**src/rtl/arbitro_pkg.sv**
```systemverilog
// rtl/arbitro_pkg.sv - shared FSM encoding and lane constants for arbitro_fifos
//
// Purpose: state encoding, lane count and lane index width used by the
// arbiter top and its round-robin selector.
// Ports: none (package).

package arbitro_pkg;

    localparam int NUM_LANES = 4;
    localparam int LANE_W    = 2;

    typedef enum logic [1:0] {
        ST_INIT   = 2'd0,
        ST_IDLE   = 2'd1,
        ST_ACTIVE = 2'd2,
        ST_ERROR  = 2'd3
    } estado_t;

    function automatic logic [NUM_LANES-1:0] lane_onehot(input logic [LANE_W-1:0] idx);
        lane_onehot = NUM_LANES'(1) << idx;
    endfunction

endpackage

```
**src/rtl/selector_rr.sv**
```systemverilog
// rtl/selector_rr.sv - combinational round-robin lane selector
//
// Purpose: picks the first requesting lane searching from last_grant+1
// (modulo NUM_LANES); the lane granted last has lowest priority.
// Ports:
//   req_i         - per-lane request vector (bit i = lane i)
//   last_grant_i  - lane granted on the previous pop
//   grant_valid_o - at least one lane is requesting
//   grant_idx_o   - winning lane index (0 when no request)

module selector_rr
    import arbitro_pkg::*;
(
    input  logic [NUM_LANES-1:0] req_i,
    input  logic [LANE_W-1:0]    last_grant_i,
    output logic                 grant_valid_o,
    output logic [LANE_W-1:0]    grant_idx_o
);

    logic [LANE_W-1:0] cand;

    // Walk candidates from the farthest (last_grant itself) to the nearest
    // (last_grant+1); the last match written is the nearest, so it wins.
    // The 2-bit addition wraps naturally, giving the modulo-4 search.
    always_comb begin
        grant_valid_o = 1'b0;
        grant_idx_o   = '0;
        cand          = '0;
        for (int k = NUM_LANES; k >= 1; k--) begin
            cand = last_grant_i + LANE_W'(k);
            if (req_i[cand]) begin
                grant_valid_o = 1'b1;
                grant_idx_o   = cand;
            end
        end
    end

endmodule

```
**src/rtl/arbitro_fifos.sv**
```systemverilog
// rtl/arbitro_fifos.sv - round-robin arbiter draining four input FIFOs into one output FIFO
//
// Purpose: pops one word per cycle from the non-empty input FIFOs in
// round-robin order and pushes it, tagged with its lane, to the output FIFO
// one cycle later. Input FIFOs return read data the cycle after rd_enable.
// Errors (input FIFO error, or push into a full output FIFO) are sticky and
// stop further pops until reset.
// Optional feature: define ARB_CONTADORES_EN to add per-lane push counters.
// Ports:
//   clk, reset       - clock, synchronous active-high reset
//   empty_fifo       - per-lane input FIFO empty flags
//   error_fifo       - per-lane input FIFO error flags
//   data_fifo        - per-lane read data, lane i at [i*DATA_WIDTH +: DATA_WIDTH]
//   almost_full_out  - output FIFO has at most one free slot
//   full_out         - output FIFO full
//   rd_enable        - per-lane pop strobe (one-hot or zero)
//   wr_enable_out    - push strobe to output FIFO
//   data_out         - word pushed
//   lane_out         - source lane of data_out
//   error            - sticky error flag
//   estado           - current FSM state
//   cnt_lane         - (ARB_CONTADORES_EN only) 8-bit saturating push count per lane

module arbitro_fifos #(
    parameter int DATA_WIDTH = 6,
    parameter int NUM_LANES  = 4
) (
    input  logic                            clk,
    input  logic                            reset,
    input  logic [NUM_LANES-1:0]            empty_fifo,
    input  logic [NUM_LANES-1:0]            error_fifo,
    input  logic [NUM_LANES*DATA_WIDTH-1:0] data_fifo,
    input  logic                            almost_full_out,
    input  logic                            full_out,
    output logic [NUM_LANES-1:0]            rd_enable,
    output logic                            wr_enable_out,
    output logic [DATA_WIDTH-1:0]           data_out,
    output logic [1:0]                      lane_out,
    output logic                            error,
    output logic [1:0]                      estado
`ifdef ARB_CONTADORES_EN
    ,
    output logic [8*NUM_LANES-1:0]          cnt_lane
`endif
);

    import arbitro_pkg::*;

    estado_t           state_q, state_d;
    logic [LANE_W-1:0] last_grant_q, last_grant_d;
    logic              push_q, push_d;
    logic [LANE_W-1:0] push_lane_q, push_lane_d;
    logic              error_q, error_d;

    logic              grant_valid;
    logic [LANE_W-1:0] grant_idx;
    logic              can_pop;
    logic              pop;
    logic              push_now;
    logic              err_event;

    selector_rr u_selector_rr (
        .req_i         (~empty_fifo),
        .last_grant_i  (last_grant_q),
        .grant_valid_o (grant_valid),
        .grant_idx_o   (grant_idx)
    );

    // Outputs are forced to their reset values while reset is high, so a
    // word popped just before reset never reaches the output FIFO.
    assign push_now  = push_q & ~reset;
    assign can_pop   = ((state_q == ST_IDLE) || (state_q == ST_ACTIVE))
                       && !almost_full_out && !full_out && !reset;
    assign pop       = can_pop && grant_valid;
    assign err_event = (|error_fifo) || (full_out && push_now);

    always_comb begin
        state_d      = state_q;
        last_grant_d = last_grant_q;
        push_d       = pop;
        push_lane_d  = grant_idx;
        error_d      = error_q | err_event;

        if (pop) begin
            last_grant_d = grant_idx;
        end

        if (err_event) begin
            state_d = ST_ERROR;
        end else begin
            case (state_q)
                ST_INIT:   state_d = ST_IDLE;
                ST_IDLE,
                ST_ACTIVE: state_d = pop ? ST_ACTIVE : ST_IDLE;
                ST_ERROR:  state_d = ST_ERROR;
                default:   state_d = ST_INIT;
            endcase
        end
    end

    always_ff @(posedge clk) begin
        if (reset) begin
            state_q      <= ST_INIT;
            last_grant_q <= LANE_W'(NUM_LANES - 1);
            push_q       <= 1'b0;
            push_lane_q  <= '0;
            error_q      <= 1'b0;
        end else begin
            state_q      <= state_d;
            last_grant_q <= last_grant_d;
            push_q       <= push_d;
            push_lane_q  <= push_lane_d;
            error_q      <= error_d;
        end
    end

    assign rd_enable     = pop ? lane_onehot(grant_idx) : '0;
    assign wr_enable_out = push_now;
    assign lane_out      = push_now ? push_lane_q : 2'd0;
    // The source FIFO presents the popped word this cycle, so data is taken
    // straight from its read port rather than registered here.
    assign data_out      = push_now ? data_fifo[push_lane_q*DATA_WIDTH +: DATA_WIDTH]
                                    : '0;
    assign error         = error_q & ~reset;
    assign estado        = reset ? ST_INIT : state_q;

`ifdef ARB_CONTADORES_EN
    logic [NUM_LANES-1:0][7:0] cnt_q;

    always_ff @(posedge clk) begin
        if (reset) begin
            cnt_q <= '0;
        end else if (push_now && (cnt_q[push_lane_q] != 8'hFF)) begin
            cnt_q[push_lane_q] <= cnt_q[push_lane_q] + 8'd1;
        end
    end

    assign cnt_lane = cnt_q;
`endif

endmodule

```
**config.mk**
```make
export PLATFORM = asap7
export DESIGN_NAME = arbitro_fifos
export DESIGN_NICKNAME = d
export VERILOG_FILES = /design/src/rtl/arbitro_pkg.sv /design/src/rtl/selector_rr.sv /design/src/rtl/arbitro_fifos.sv
export SDC_FILE = /design/constraint.sdc
export NUM_CORES = 1
export LEC_CHECK = 0
export ABC_AREA = 0
export ABC_CLOCK_PERIOD_IN_PS = 140
export BUFFER_PORTS_ARGS = -buffer_cell BUFx4_ASAP7_75t_R
export CAP_MARGIN = 10
export CORE_MARGIN = 1
export CORE_UTILIZATION = 25
export CORNER = BC
export DETAILED_ROUTE_END_ITERATION = 12
export SYNTH_ARGS = -nofsm -noshare
export SYNTH_HDL_FRONTEND = slang
export SYNTH_SLANG_ARGS = --single-unit
```
**constraint.sdc**
```tcl
# times in ps, capacitances in fF
create_clock -name clk -period 140 [get_ports clk]
set_input_delay 28 -clock clk [delete_from_list [all_inputs] [get_ports clk]]
set_output_delay 28 -clock clk [all_outputs]
set_load 0.5 [all_outputs]
```
### Yosys cells after proc, flatten, opt, wreduce, memory -nomap -nowiden

Cells that the tools add are included.

| word-level totals | value |
|---|---|
| logic and storage cells | 59 |
| register bits after elaboration | 8 |

| operators by class | value |
|---|---|
| $add $sub $neg | 3 |
| multiply operators | 1 |
| muxes and demuxes | 23 |
| bitwise logic cells | 5 |
| shift operators | 2 |
| reduce and logical (&&, ||, !) cells | 13 |
| eq/ne operators | 3 |
| order comparisons | 4 |

Operators with widths:

| cell | number |
|---|---|
| $shiftx 24x6->6 | 1 |
| $mux 2 | 8 |
| $lt 2x3->1 const B | 4 |
| $bmux 1 s2 | 4 |
| $mux 1 | 8 |
| $mux 6 | 1 |
| $pmux 2 s3 | 1 |
| $logic_and 1x1->1 | 5 |
| $add 2x2->2 const B | 2 |
| $eq 2x2->1 const B | 2 |
| $mul 2x2->4 const B | 1 |
| $mux 4 | 1 |
| $not 4->4 | 1 |
| $reduce_or 4->1 | 1 |
| $shl 1x2->4 const A | 1 |
| $logic_not 1->1 | 3 |
| $add 2x1->2 const B | 1 |
| $and 1x1->1 | 2 |
| $eq 2x1->1 const B | 1 |
| $logic_not 2->1 | 1 |
| $logic_or 1x1->1 | 2 |
| $reduce_or 2->1 | 1 |
| $not 1->1 | 1 |
| $or 1x1->1 | 1 |

### Depth between registers and ports, before layout

Gate-level depths: netlist of run 1.

| depth | value |
|---|---|
| word-level depth | 11 |
| mapped depth | 5 |

### Cells and area by module

A second synthesis of run 1 with hierarchy kept.

| second synthesis, totals | value |
|---|---|
| cell total of the unflattened synthesis | 111 |
| area, all modules | 10.891 um^2 |

Modules (own cells, without submodules):

| module | instances | cells each | area each (um^2) |
|---|---|---|---|
| arbitro_fifos | 1 | 95 | 9.594 |
| selector_rr | 1 | 16 | 1.298 |

### Worst setup path after synthesis of run 1

No wires, ideal clock.

| path | value |
|---|---|
| kind | reg-to-output |
| from | register state_q[1] |
| to | output port rd_enable[2] |
| cell stages (with the launch flop) | 5 |
| data required time | 112.0 ps |
| arrival time | 127.5 ps |
| path slack | -15.5 ps |
| cell sequence | DFFHQNx1 > XNOR2x1 > OR3x2 > OR3x2 > NOR2x1 |

| between the ends | value |
|---|---|
| longest elaborated chain between the ends | 7 |

Ends and longest elaborated chain:

| what | line | RTL |
|---|---|---|
| start: declaration | arbitro_fifos.sv:49 | `estado_t state_q, state_d;` |
| start signal: assignment | arbitro_fifos.sv:109 | `state_q <= state_d;` |
| $eq 2x1->1 or $eq 2x2->1 (tied branches) | arbitro_fifos.sv:72 | `assign can_pop = ((state_q == ST_IDLE) \|\| (state_q == ST_ACTIVE))` |
| $logic_or 1x1->1 (*) | arbitro_fifos.sv:72 |  |
| $logic_and 1x1->1 (*) (3 in series) | arbitro_fifos.sv:73 | `&& !almost_full_out && !full_out && !reset;` |
| $logic_and 1x1->1 (*) | arbitro_fifos.sv:74 | `assign pop = can_pop && grant_valid;` |
| $mux 4 (*) | arbitro_fifos.sv:117 | `assign rd_enable = pop ? lane_onehot(grant_idx) : '0;` |
| end: declaration | arbitro_fifos.sv:35 | `output logic [NUM_LANES-1:0] rd_enable,` |

Mark *: on every way between the ends. The rest lies on a longest branch, timed or not.

### Worst setup path after layout of run 1

| path | value |
|---|---|
| from | register state_q[0] |
| to | output port rd_enable[2] |

The elaborated chain is that of the path after synthesis.

==> results.tsv, run 1 <==
stage	metric	value	unit
outcome	outcome	finished, violations left	
outcome	failed_checks	setup timing	
detailed_routing	antenna_violating_nets_post_route	0	
grt	grt_first_pass_wirelength	502	um
sta	tns_setup	-572	ps
placement	port_buffers	51	
grt	grt_pass1_vias	1130	
floorplanning	top_level_ports	52	
worst_setup_path	worst_ep_required_time	112	ps
sta	clock-skew-final	1.21	ps
sta	finalHoldWorstSlack	32.8	ps
power	power_switching_share	28.4	%
synthesis	synthesis.yosys.warnings	1	
sta	timing_worst_slew_pin_value	31.6	ps
sta	worst_slew_margin_rel	90.1	%
sta	timing.final.crit_period	197	ps
power	clkPwrFrac	19.8	%
synthesis	ys_async_sr_fraction	0	%
cts	clock_transition_at_the_registers_of_the_reported_paths	11	ps
sta	setup_repair_after_global_routing_missed_its_margin	true	
sta	timing_max_transition_violations_final	0	
sta	setup_violations	13	
grt	track_usage	5.64	%
worst_setup_path	setup.worst_path.end_class	output pin	
grt	maximum_number_of_pins_on_one_net_before_global_route_repair	21	
synthesis	yosys_top_cell_area_share	22.8	%
floorplanning	core	39.6	um2
floorplanning	start_util	25.9	%
placement	post_dp_cell_area	17.8	um2
synthesis	synthesis.nets	133	
cts	hold_bufs_inserted_after_cts	0	
power	power.combinational.fraction	46.7	%
power	power.leakage	13.5	nW
synthesis	ys_dominant_reg_cell	DFFHQNx1	
power	seq_power_share	33.5	%
placement	detailedPlace.worstSlack	-41.3	ps
cts	clkSinkCount	8	
synthesis	synth_area_per_cell	0.106	um2
floorplanning	die_width	8.40	um
cells_and_area	design_area	19.0	um2
synthesis	syn_inst	97	
synthesis	netlist_area	10.2	um2
synthesis	synth_seq_area_share	22.8	%
detailed_routing	remaining_drc_errors	0	
sta	fmax	5080	MHz
detailed_routing	drt-wirelength-per-cell	1.50	um
worst_setup_path	timing.critical_path.from_type	flop	
cells_and_area	drive_gt1_share	62.0	%
sta	tcrit_tclk_final	141	%
cells_and_area	fin_nets	204	
cts	max-clock-path-buffers	2	
placement	hpwlAfterDp	256	um
worst_setup_path	crit_type	flop to output pin	
worst_setup_path	worstPathMaxFanout	4	
synthesis	yosys-top-cells-area	DFFHQNx1, OA211x2, INVx1, NOR2x1, AND2x2	
detailed_routing	firstDrtPassIters	2	
detailed_routing	dr_total_vias	1141	
run	max_cap_violations	0	
cells_and_area	num_antenna_cells	0	
hold_path	worstHoldPathType	input port to flop	
placement	rd_place_congestion	0.552	
floorplanning	floorplan.die_area	70.5	um2
cts	cts-buffers-inserted	3	
power	total_switching_power	0.0813	mW
floorplanning	floorplan.rows	23	
cts	clock_tree.root_cell	BUFx2	
sta	postLayoutSetupSlackWorst	-57.0	ps
synthesis	register_bit_total_from_synthesis	8	
synthesis	netlist.top_cell.by_area	DFFHQNx1	
cts	htree_levels	1	
power	power.internal	0.205	mW
detailed_routing	routed_via_density	5.38	
cts	clkLatencyLatePin	27	ps
power	power_density	15100	nW/um2
cts	tritoncts_clock_tree	built	
synthesis	post_synth_most_frequent_cells	INVx1, OA211x2, DFFHQNx1, NOR2x1	
floorplanning	die_height	8.40	um
cells_and_area	flow.area_growth_from_synthesis	85.8	%
synthesis	netlist-cell-type-count	22	
detailed_routing	detail_route.wirelength	317	um
power	max-vdd-ir-drop	0.00404	V
sta	number_of_hold_slack_violations_in_the_final_timing_report	0	
detailed_routing	drt_first_iter_violations	5	
synthesis	yosysMostFrequentCell	INVx1	
worst_setup_path	arrival	169	ps
grt	gr-total-overflow	0	
power by group through the flow:
stage | Combinational (mW) | Sequential, mW | Clock (mW)
2_1_floorplan | 0.0669 | 0.0983 | 0
3_5_place_dp | 0.127 | 0.0977 | 0
5_1_grt | 0.139 | 0.0965 | 0.0604
4_1_cts | 0.132 | 0.0956 | 0.0571
6_report | 0.134 | 0.0961 | 0.0567
3_3_place_gp | 0.125 | 0.0976 | 0
layout make-up:
type | instances | area, um2
fill | 220 | 20.6
timing repair buffer | 70 | 7.42
multi-input combinational | 65 | 6.79
sequential | 8 | 2.33
tap | 46 | 1.34
inverter | 20 | 0.904
clock buffer | 3 | 0.219
cell usage in the layout (no fill, tap or decap):
cell type	synthesis	routed
DFFHQNx1	8	8
OR3x2	2	2
NAND2x1	6	6
OR3x1	3	3
NAND2x2	1	1
OR4x1	1	1
BUFx2	4	4
NOR2x2	0	1
NOR2x1	8	7
AOI21x1	5	5
XNOR2x1	1	1
BUFx4f	0	9
AO21x2	0	1
AND2x2	7	7
BUFx6f	0	9
AO32x1	1	1
BUFx3	0	15
AND4x1	1	1
BUFx4	0	36
OA211x2	14	14
AOI221x1	1	1
OA21x2	1	1
INVx2	1	2
OR2x2	1	1
AND3x1	3	3
AO21x1	7	6
INVx1	19	18
AO221x1	2	2
logic make-up (layout without fill, tap and decap cells):
logic type | Yosys count | in the layout | synth area share [%]
flops | 8 | 8 | 22.8
simple gates | 33 | 33 | 29.3
buf+inv | 24 | 93 | 11.5
xor+xnor | 1 | 1 | 1.71
compound gates | 31 | 31 | 34.6
state kept, by name (all words and copies together), names as in the netlist:
signal,cells
state_q,2
push_q,1
last_grant_q,2
push_lane_q,2
error_q,1
critical path, stage by stage (launching register included):
cell      delay [ps]
DFFHQNx1          42
XNOR2x1           18
OR3x2             29
OR3x2             29
NOR2x1            10
BUFx4f            13
per-layer routing:
layer	global-route usage, %	wire length (um)
M4	2.04	36
M3	11.9	151
M6	0	0
M5	1.70	8
M7	0	0
M2	11.6	121
per-stage QoR:
step	power (mW)	utilization [%]	instances
2_1_floorplan	0.165	-	97
3_3_place_gp	0.223	45.1	204
3_5_place_dp	0.224	45.1	204
4_1_cts	0.285	48.0	213
5_1_grt	0.296	48.0	212
6_report	0.287	48.0	212
final timing paths:
path / slack (ps) / to / startpoint / depth (start not counted)
worst max-delay path: -57 / rd_enable[2] / state_q[0]$_SDFF_PP0_ / 5
worst min-delay path: 33 / error_q$_SDFF_PP0_ / reset / 3
worst max register to register: -8 / last_grant_q[1]$_SDFFE_PP1P_ / state_q[0]$_SDFF_PP0_ / 5
worst min register to register: 38 / error_q$_SDFF_PP0_ / error_q$_SDFF_PP0_ / 1
what timing repair did:
| action | CTS | global route |
|---|---|---|
| gates cloned | 1 | 1 |
| setup buffers | 5 | 0 |
| gates resized for setup | 21 | 5 |
| setup endpoints to repair | 15 | 18 |
| pin swaps | 8 | 7 |
Power figures use the tool's default switching activity.
==> inputs of run 2 (changes only) <==
--- a/config.mk
+++ b/config.mk
@@ -15,4 +15,6 @@
 export DETAILED_ROUTE_END_ITERATION = 12
 export SYNTH_ARGS = -nofsm -noshare
 export SYNTH_HDL_FRONTEND = slang
+export SYNTH_HIERARCHICAL = 1
+export SYNTH_MINIMUM_KEEP_SIZE = 0
 export SYNTH_SLANG_ARGS = --single-unit
==> results.tsv, run 2 <==
stage	metric	value	unit
outcome	outcome	finished, violations left	
outcome	failed_checks	setup timing	
synthesis	netlist.top_cell.by_area	DFFHQNx1	
detailed_routing	detail_route.wirelength	329	um
worst_setup_path	worst_ep_required_time	112	ps
detailed_routing	remaining_drc_errors	0	
detailed_routing	dr_wl_m3	156	um
synthesis	ys_dominant_reg_cell	DFFHQNx1	
sta	finalHoldWorstSlack	34.3	ps
worst_setup_path	setup.worst_path.end_class	output pin	
placement	port_buffers	51	
cells_and_area	num_antenna_cells	0	
cells_and_area	flow.area_growth_from_synthesis	89.7	%
sta	timing.final.crit_period	222	ps
synthesis	register_bit_total_from_synthesis	8	
sta	fmax	4510	MHz
sta	worst_slew_margin_rel	88.7	%
worst_setup_path	timing.critical_path.from_type	flop	
power	total_switching_power	0.0811	mW
power	report.power.total	0.290	mW
synthesis	ys_async_sr_fraction	0	%
sta	setup_violations	17	
sta	timing_max_transition_violations_final	0	
sta	tns_setup	-850	ps
grt	grt_pass1_vias	1228	
cts	hold_bufs_inserted_after_cts	0	
sta	tcrit_tclk_final	158	%
worst_setup_path	arrival	194	ps
cells_and_area	design_area	20.7	um2
cts	clock_transition_at_the_registers_of_the_reported_paths	11	ps
power	clkPwrFrac	19.2	%
detailed_routing	drt-wirelength-per-cell	1.42	um
cts	clkSinkCount	8	
sta	clock-skew-final	1.31	ps
synthesis	yosysMostFrequentCell	INVx1	
worst_setup_path	worstPathMaxFanout	4	
grt	track_usage	5.68	%
cts	tritoncts_clock_tree	built	
detailed_routing	wirelength_m2	131	um
floorplanning	die_height	8.60	um
cells_and_area	mostFrequentLayoutCells	BUFx4, INVx1, BUFx3	
cts	clock_tree.root_cell	BUFx2	
cells_and_area	largest_registers	last_grant_q (2), push_lane_q (2), state_q (2)	
detailed_routing	m4WireLength	29	um
worst_setup_path	crit_type	flop to output pin	
sta	postLayoutSetupSlackWorst	-81.5	ps
detailed_routing	routed_via_density	5.06	
floorplanning	die_width	8.60	um
power	max-vdd-ir-drop	0.00224	V
synthesis	synthesis.yosys.warnings	33	
synthesis	synth_area_per_cell	0.0981	um2
placement	rd_place_congestion	0.519	
detailed_routing	firstDrtPassIters	2	
worst_setup_path	rrSetupSlack	-46	ps
cts	cts-buffers-inserted	3	
cells_and_area	layout.core_utilization	48.8	%
detailed_routing	antenna_violating_nets_post_route	0	
grt	maximum_number_of_pins_on_one_net_before_global_route_repair	14	
power	power_switching_share	27.9	%
power	seq_power_share	32.4	%
synthesis	syn_inst	111	
sta	timing_worst_slew_pin_value	36.1	ps
synthesis	yosys-top-cells-area	DFFHQNx1, OA211x2, INVx1, AO21x1, AND2x2	
grt	gr-total-overflow	0	
synthesis	yosys_top_cell_area_share	21.4	%
grt	grt_first_pass_wirelength	547	um
placement	hpwlAfterDp	265	um
hold_path	worstHoldPathType	input port to flop	
worst_setup_path	critical_path.cell_chain	INVx2, AND2x2, AO21x1, AO32x1, AO21x2, OR2x6, NOR2x2, BUFx6f	
synthesis	netlist-cell-type-count	22	
run	max_cap_violations	0	
worst_setup_path	timing.critical_path.slowest_stage_cell	DFFHQNx1	
cts	htree_levels	1	
placement	post_dp_cell_area	18.6	um2
sta	setup_repair_after_global_routing_missed_its_margin	true	
synthesis	synth_seq_area_share	21.4	%
power	power.combinational.fraction	48.4	%
detailed_routing	drt_first_iter_violations	10	
floorplanning	core	42.3	um2
worst_setup_path	critical-path-max-stage-delay	42	ps
power	power.internal	0.209	mW
detailed_routing	dr_total_vias	1168	
floorplanning	floorplan.rows	24	
synthesis	synthesis.nets	147	
power	power.leakage	15.5	nW
floorplanning	start_util	25.7	%
floorplanning	top_level_ports	52	
power	power_density	14100	nW/um2
synthesis	netlist_area	10.9	um2
sta	number_of_hold_slack_violations_in_the_final_timing_report	0	
cells_and_area	fin_nets	221	
cells_and_area	drive_gt1_share	65.0	%
floorplanning	floorplan.die_area	74.0	um2
cells_and_area	final_common_cell	BUFx4	
synthesis	post_synth_most_frequent_cells	INVx1, OA211x2, AO21x1	
cts	clkLatencyLatePin	27	ps
cts	max-clock-path-buffers	2	
run 2: changes by cell type after synthesis, sizes merged, moves of 2 or more:
cell	change
INV	+11
AO21	+5
AND2	+2
AO221	-2
OR3	-2
run 2: metal layers:
metal	global-route usage (%)	share of wire, %
M7	0	0
M6	0	0
M5	1.90	3.6
M4	1.97	8.8
M3	11.1	47
M2	12.5	40
run 2: per-stage QoR:
| stage | cells | worst slack, ps |
|---|---|---|
| final | 231 | -81.5 |
| after floorplan | 111 | -36.3 |
| after CTS | 231 | -81.6 |
| after detailed placement | 221 | -63.7 |
| after global routing | 231 | -87.6 |
| after global placement | 221 | -61.8 |
run 2: area by class of cell:
cell class | count | area (um2)
repair buffers | 74 | 8.03
multi-input cells | 67 | 7.23
flip-flops and latches | 8 | 2.33
fillers | 239 | 21.7
well taps | 48 | 1.40
inverters | 31 | 1.44
clock buffers | 3 | 0.219
run 2: cell families after synthesis:
logic type	Yosys count	share of synthesized area, %
xor gates and xnor gates	1	1.61
buffers and inverters	36	16.7
DFF	8	21.4
AOI/OAI and AO/OA	32	31.1
and+or+nand+nor	34	29.2
run 2: worst paths after layout:
kind / start / endpoint / cells past startpoint
max: last_grant_q[1]$_SDFFE_PP1P_ / rd_enable[2] / 8
min: reset / error_q$_SDFF_PP0_ / 3
max reg2reg: last_grant_q[1]$_SDFFE_PP1P_ / last_grant_q[1]$_SDFFE_PP1P_ / 9
min reg2reg: error_q$_SDFF_PP0_ / error_q$_SDFF_PP0_ / 1
run 2: what timing repair did:
item | 4_1_cts | 5_1_grt
setup buffers | 5 | 1
pin swaps | 13 | 6
resized for setup | 35 | 8
gates cloned | 2 | 0
setup endpoints to repair | 21 | 21
run 2: critical path: cells and delay by family, from the launching register on:
kind	cells	cell delay, ps
compound gates	3	56
buf+inv	2	23
flops	1	42
simple gates	3	45
run 2: power groups by stage:
stage / registers (mW) / logic [mW] / clock network (mW)
2_1_floorplan: 0.0966 / 0.0645 / 0
3_3_place_gp: 0.0958 / 0.122 / 0
3_5_place_dp: 0.0958 / 0.123 / 0
4_1_cts: 0.0941 / 0.137 / 0.0567
5_1_grt: 0.0944 / 0.146 / 0.0588
6_report: 0.0941 / 0.140 / 0.0557
